===== src/rtl/data_mem_ctrl.sv =====
// Word-organised big-endian data memory with a valid/ready request/response port.
// Self-initialises every word to INIT_WORD after reset; byte/half/word loads and stores.
module data_mem_ctrl #(
  parameter int          ADDR_W    = 8,
  parameter logic [31:0] INIT_WORD = 32'h0000_0000
) (
  input  logic        clock,
  input  logic        reset,
  input  logic        req_valid,
  output logic        req_ready,
  input  logic        req_write,
  input  logic [1:0]  req_size,
  input  logic        req_signed,
  input  logic [31:0] req_addr,
  input  logic [31:0] req_wdata,
  output logic        rsp_valid,
  input  logic        rsp_ready,
  output logic [31:0] rsp_rdata,
  output logic        rsp_error,
  output logic        init_busy
);

  localparam int WORD_W = ADDR_W - 2;
  localparam int DEPTH  = 1 << WORD_W;

  typedef enum logic [1:0] {INIT, RUN, HOLD} state_t;

  state_t              state;
  logic [WORD_W-1:0]   cnt;
  logic [31:0]         mem [DEPTH];

  logic                accept;
  logic [WORD_W-1:0]   word_idx;
  logic [1:0]          offset;
  logic                req_error;
  logic [3:0]          lane_en;
  logic [31:0]         wdata_rep;
  logic [31:0]         rd_word;
  logic [4:0]          byte_sh;
  logic [7:0]          rd_byte;
  logic [15:0]         rd_half;
  logic [31:0]         load_val;
  logic [31:0]         rdata_next;

  // A new request may enter whenever the response slot is empty or being drained this cycle.
  assign req_ready = (state != INIT) && (!rsp_valid || rsp_ready);
  assign accept    = req_valid && req_ready;
  assign word_idx  = req_addr[ADDR_W-1:2];
  assign offset    = req_addr[1:0];

  // NOTE: every always_comb output gets a default first so no latch is inferred.
  always_comb begin
    req_error = 1'b0;
    lane_en   = 4'b0000;
    wdata_rep = req_wdata;
    case (req_size)
      2'b01: begin
        lane_en   = 4'b1000 >> offset;
        wdata_rep = {4{req_wdata[7:0]}};
      end
      2'b10: begin
        req_error = offset[0];
        lane_en   = 4'b1100 >> offset;
        wdata_rep = {2{req_wdata[15:0]}};
      end
      2'b11: begin
        req_error = |offset;
        lane_en   = 4'b1111;
      end
      default: req_error = 1'b1;
    endcase
    if (|req_addr[31:ADDR_W]) req_error = 1'b1;
  end

  // Big-endian: offset 0 lives in bits [31:24], so the byte shift is (3 - offset) * 8.
  assign rd_word = mem[word_idx];
  assign byte_sh = {~offset, 3'b000};
  assign rd_byte = rd_word[byte_sh +: 8];
  assign rd_half = offset[1] ? rd_word[15:0] : rd_word[31:16];

  always_comb begin
    case (req_size)
      2'b01:   load_val = req_signed ? {{24{rd_byte[7]}}, rd_byte} : {24'h0, rd_byte};
      2'b10:   load_val = req_signed ? {{16{rd_half[15]}}, rd_half} : {16'h0, rd_half};
      default: load_val = rd_word;
    endcase
    rdata_next = (req_write || req_error) ? 32'h0 : load_val;
  end

  // NOTE: sequential state uses non-blocking assignments so all registers update together.
  always_ff @(posedge clock) begin
    if (reset) begin
      state     <= INIT;
      cnt       <= '0;
      rsp_valid <= 1'b0;
      rsp_rdata <= 32'h0;
      rsp_error <= 1'b0;
      init_busy <= 1'b1;
    end else begin
      case (state)
        INIT: begin
          cnt <= cnt + 1'b1;
          if (cnt == WORD_W'(DEPTH - 1)) begin
            state     <= RUN;
            init_busy <= 1'b0;
          end
        end
        RUN, HOLD: begin
          if (accept) begin
            rsp_valid <= 1'b1;
            rsp_rdata <= rdata_next;
            rsp_error <= req_error;
          end else if (rsp_ready) begin
            rsp_valid <= 1'b0;
          end
          state <= (rsp_valid && !rsp_ready) ? HOLD : RUN;
        end
        default: state <= INIT;
      endcase
    end
  end

  // NOTE: storage has no reset; INIT sweeps every word, so contents are defined once it ends.
  always_ff @(posedge clock) begin
    if (state == INIT) begin
      mem[cnt] <= INIT_WORD;
    end else if (!reset && accept && req_write && !req_error) begin
      for (int i = 0; i < 4; i++) begin
        if (lane_en[i]) mem[word_idx][8*i +: 8] <= wdata_rep[8*i +: 8];
      end
    end
  end

endmodule

===== config.mk =====
export PLATFORM = asap7
export DESIGN_NAME = data_mem_ctrl
export DESIGN_NICKNAME = d
export VERILOG_FILES = /design/src/rtl/data_mem_ctrl.sv
export SDC_FILE = /design/constraint.sdc
export NUM_CORES = 2
export LEC_CHECK = 0
export ABC_AREA = 1
export BUFFER_PORTS_ARGS = -buffer_cell BUFx2_ASAP7_75t_R
export CAP_MARGIN = 20
export CORE_MARGIN = 1.5
export CORE_UTILIZATION = 60
export CORNER = TC
export CTS_CLUSTER_DIAMETER = 10
export DETAILED_ROUTE_END_ITERATION = 16
export GPL_ROUTABILITY_DRIVEN = 0
export HOLD_SLACK_MARGIN = 12.0
export PLACE_DENSITY_LB_ADDON = 0.2
export SYNTH_ARGS = -nofsm -noshare
export SYNTH_HDL_FRONTEND = slang
export SYNTH_SLANG_ARGS = --single-unit

===== constraint.sdc =====
# times in ps, capacitances in fF
create_clock -name clock -period 1335 [get_ports clock]
set_input_delay 200.25 -clock clock [delete_from_list [all_inputs] [get_ports clock]]
set_output_delay 200.25 -clock clock [all_outputs]
set_load 0.5 [all_outputs]

==> metrics.md <==
| Metric | Value |
|---|---|
| Worst Max-Slew Pin Slew | 392 ps |
| Static Leak | 1560 nW |
| Initial Util | 60.3% |
| Clk buf depth | 3 |
| Worst setup EP type | flop |
| Worst Path Arrival | 1116 ps |
| Yosys warnings | 1 |
| Minimum clock period after layout | 1023 ps |
| Worst-path maximum fanout | 123 |
| Via-to-Cell Ratio | 9.96 |
| Seq cells post-synth | 2091 |
| Hold path endpoint | mem[31][11]$_DFFE_PP_ |
| Maxcap violations | 0 |
| Hold path depth | 1 |
| Failing checks | max-slew violations |
| Io pins | 108 |
| Vias in the first global route | 116000 |
| Routed WL | 52400 um |
| Final period utilization | 76.7% |
| Ant. Diodes | 0 |
| Pre-Repair DR Iteration Count | 7 |
| Setup Skew | 17.7 ps |
| CTS Root Cell | BUFx16f |
| RSZ-0062 raised after global routing | false |
| Reg2reg start | state[0]$_SDFFE_PP0P_ |
| Max-slew headroom | -22.4% |
| Cell Pwr Density | 2490 mW/mm^2 |
| CTS Sinks | 2091 |
| R2R depth | 13 |
| Core area | 0.00281 sq mm |
| Worst Path Required | 1427 ps |
| Share of layout cells above drive strength 1 | 8.95% |
| Post-CTS sizing | 0 |
| IO buf count | 107 |
| Largest cells by area after synthesis | DFFHQNx1 36%, AO21x1 17%, NAND2x1 12% |
| Fmax achieved | 977 MHz |
| Total track usage | 18.9% |
| Reg2reg end | mem[27][14]$_DFFE_PP_ |
| CTS Buf Count | 119 |
| Die footprint | 0.00316 sq mm |
| Largest net degree at the start of global routing | 193 |
| Hold path start | mem[31][11]$_DFFE_PP_ |
| Post-CTS setup buffer count | 0 |
| Avg Synthesized Cell Area | 0.122 sq um |
| CTS Hold Bufs | 0 |
| Worst skew pair latency | 119 ps |
| Core Rows | 196 |
| Final hold vios | 0 |
| WL per Instance | 3.90 um |
| Cell area after synthesis | 0.00170 sq mm |
| Syn Nets | 14000 |
| # setup viols final | 0 |
| Worst Hold Class | flop to flop |
| Yosys top cell area share | 35.9% |
| Via Count | 134000 |
| Seq/Total Area, Yosys | 35.9% |
| Die height | 56.2 um |
| Detailed router's first-iteration violation count | 3783 |
| Clock-pin slew on the worst setup and hold paths | 18 ps |
| Highest-count cells in the layout ignoring fill and taps | 3359 x AO21x1, 2241 x NAND2x1, 2091 x DFFHQNx1 |
| Crit start category | input pin |
| Post-DRT Antenna Nets | 0 |
| Grt total ovfl | 0 |
| Area leader, netlist | DFFHQNx1 |
| Area grow syn2layout | 0.290% |
| DP HPWL | 29700 um |
| Final #Nets | 12800 |
| CP Class | input pin to flop |
| DIE WIDTH | 56.2 um |
| Syn Inst Count | 13900 |
| Depth of the CTS H-tree | 3 |
| Status | complete, but fails checks |
| First-pass GRT wire length | 74000 um |
| Post-layout util | 60.5% |
| Most common cell after layout, fill and taps aside | AO21x1 |
| DRC | 0 |
| CTS tree | built |
| Worst IR Drop VDD | 2.09 mV |
| Post-synth cell types | 34 |
| Total negative slack | 0 ps |
| Max-slew violations | 363 |
| Flop-to-flop setup slack | 329 ps |
## registers in the layout, indices dropped and copies added (netlist names)
signal and count:
mem 2048, rsp_rdata 32, cnt 6, state 2
init_busy 1, rsp_error 1, rsp_valid 1
## kinds of logic after synthesis
| logic type | share of synthesized area, % |
|---|---|
| simple gates | 28.1 |
| compound gates | 27.5 |
| flops | 35.9 |
| buf+inv | 8.46 |
## cells in the mapped netlist
| master | instances |
|---|---|
| BUFx4 | 3 |
| OA21x2 | 187 |
| INVx5 | 1 |
| NAND3x2 | 2 |
| INVx2 | 4 |
| OA22x2 | 2 |
| BUFx2 | 1657 |
| INVx1 | 319 |
| OR2x2 | 58 |
| AO21x1 | 3362 |
| AND2x2 | 142 |
| OAI21x1 | 598 |
| BUFx4f | 1 |
| DFFHQNx1 | 2091 |
| AO221x1 | 9 |
| OA211x2 | 18 |
| OR4x1 | 1707 |
| BUFx5 | 6 |
| BUFx6f | 12 |
| AOI21x1 | 609 |
| AO22x1 | 1 |
| AND2x4 | 1 |
| NAND2x1 | 2241 |
| AOI211x1 | 32 |
| NOR2x2 | 11 |
| NAND3x1 | 270 |
| NAND2x2 | 5 |
| AND3x1 | 116 |
| OR3x1 | 65 |
| OAI22x1 | 20 |
| NOR3x1 | 4 |
| BUFx3 | 63 |
| NOR2x1 | 291 |
| AOI221x1 | 5 |
## worst max-delay path, stage by stage
cell and delay [ps]:
BUFx2 16, NOR2x1 20, NOR2x2 18, AND2x2 55, AND3x1 97, NAND2x2 94, INVx1 31, AO21x2 59
BUFx10 40, BUFx24 27, BUFx24 86, NAND2x1 142, NAND2x1 29, OAI21x1 13
## how the worst max path moves through the flow
stage                     startpoint                     to  slack, ps  depth (start not counted)
6_report                   rsp_ready  mem[27][14]$_DFFE_PP_        312                         14
5_1_grt                    rsp_ready  mem[27][14]$_DFFE_PP_        337                         14
4_1_cts        state[1]$_SDFFE_PP0P_   mem[4][24]$_DFFE_PP_        429                         11
3_5_place_dp               rsp_ready   mem[5][31]$_DFFE_PP_        303                         12
3_3_place_gp               rsp_ready  mem[27][14]$_DFFE_PP_        188                         12
2_1_floorplan            req_size[0]  mem[60][16]$_DFFE_PP_        698                         16
## power breakdown
group | internal [W] | leakage, nW | switching, W
logic | 0.000188 | 1010 | 0.000279
clock network | 0.00106 | 106 | 0.000732
registers | 0.00195 | 446 | 0.0000333
## stage by stage
step	setup WS [ps]	hold WS [ps]	total power (W)	instances	area (sq um)
floorplan	698	49.7	0.00243	13900	1700
global placement	188	50.9	0.00250	13200	1630
detailed placement	303	51.8	0.00250	13200	1630
CTS	429	51.9	0.00422	13400	1700
global route	337	52.6	0.00429	13400	1700
finish	312	52.0	0.00424	13400	1700
## metal layers
layer,share of wire [%],routed length [um],track usage [%],vias up
M7,0.057,30,0.0993,-
M6,0.078,41,0.0155,7
M5,4.3,2260,4.94,64
M4,18,9600,8.03,1270
M3,47,24700,37.7,13600
M2,30,15700,41.9,72600
M1,-,-,-,46200
## layout make-up
class,count,area (sq um)
clock buffer,181,62.4
clock inverter,44,7.64
fill,14200,1110
inverter,324,15.1
multi-input combinational,9756,943
sequential,2091,610
tap,590,17.2
timing repair buffer,449,46.0
Power figures use the tool's default switching activity.
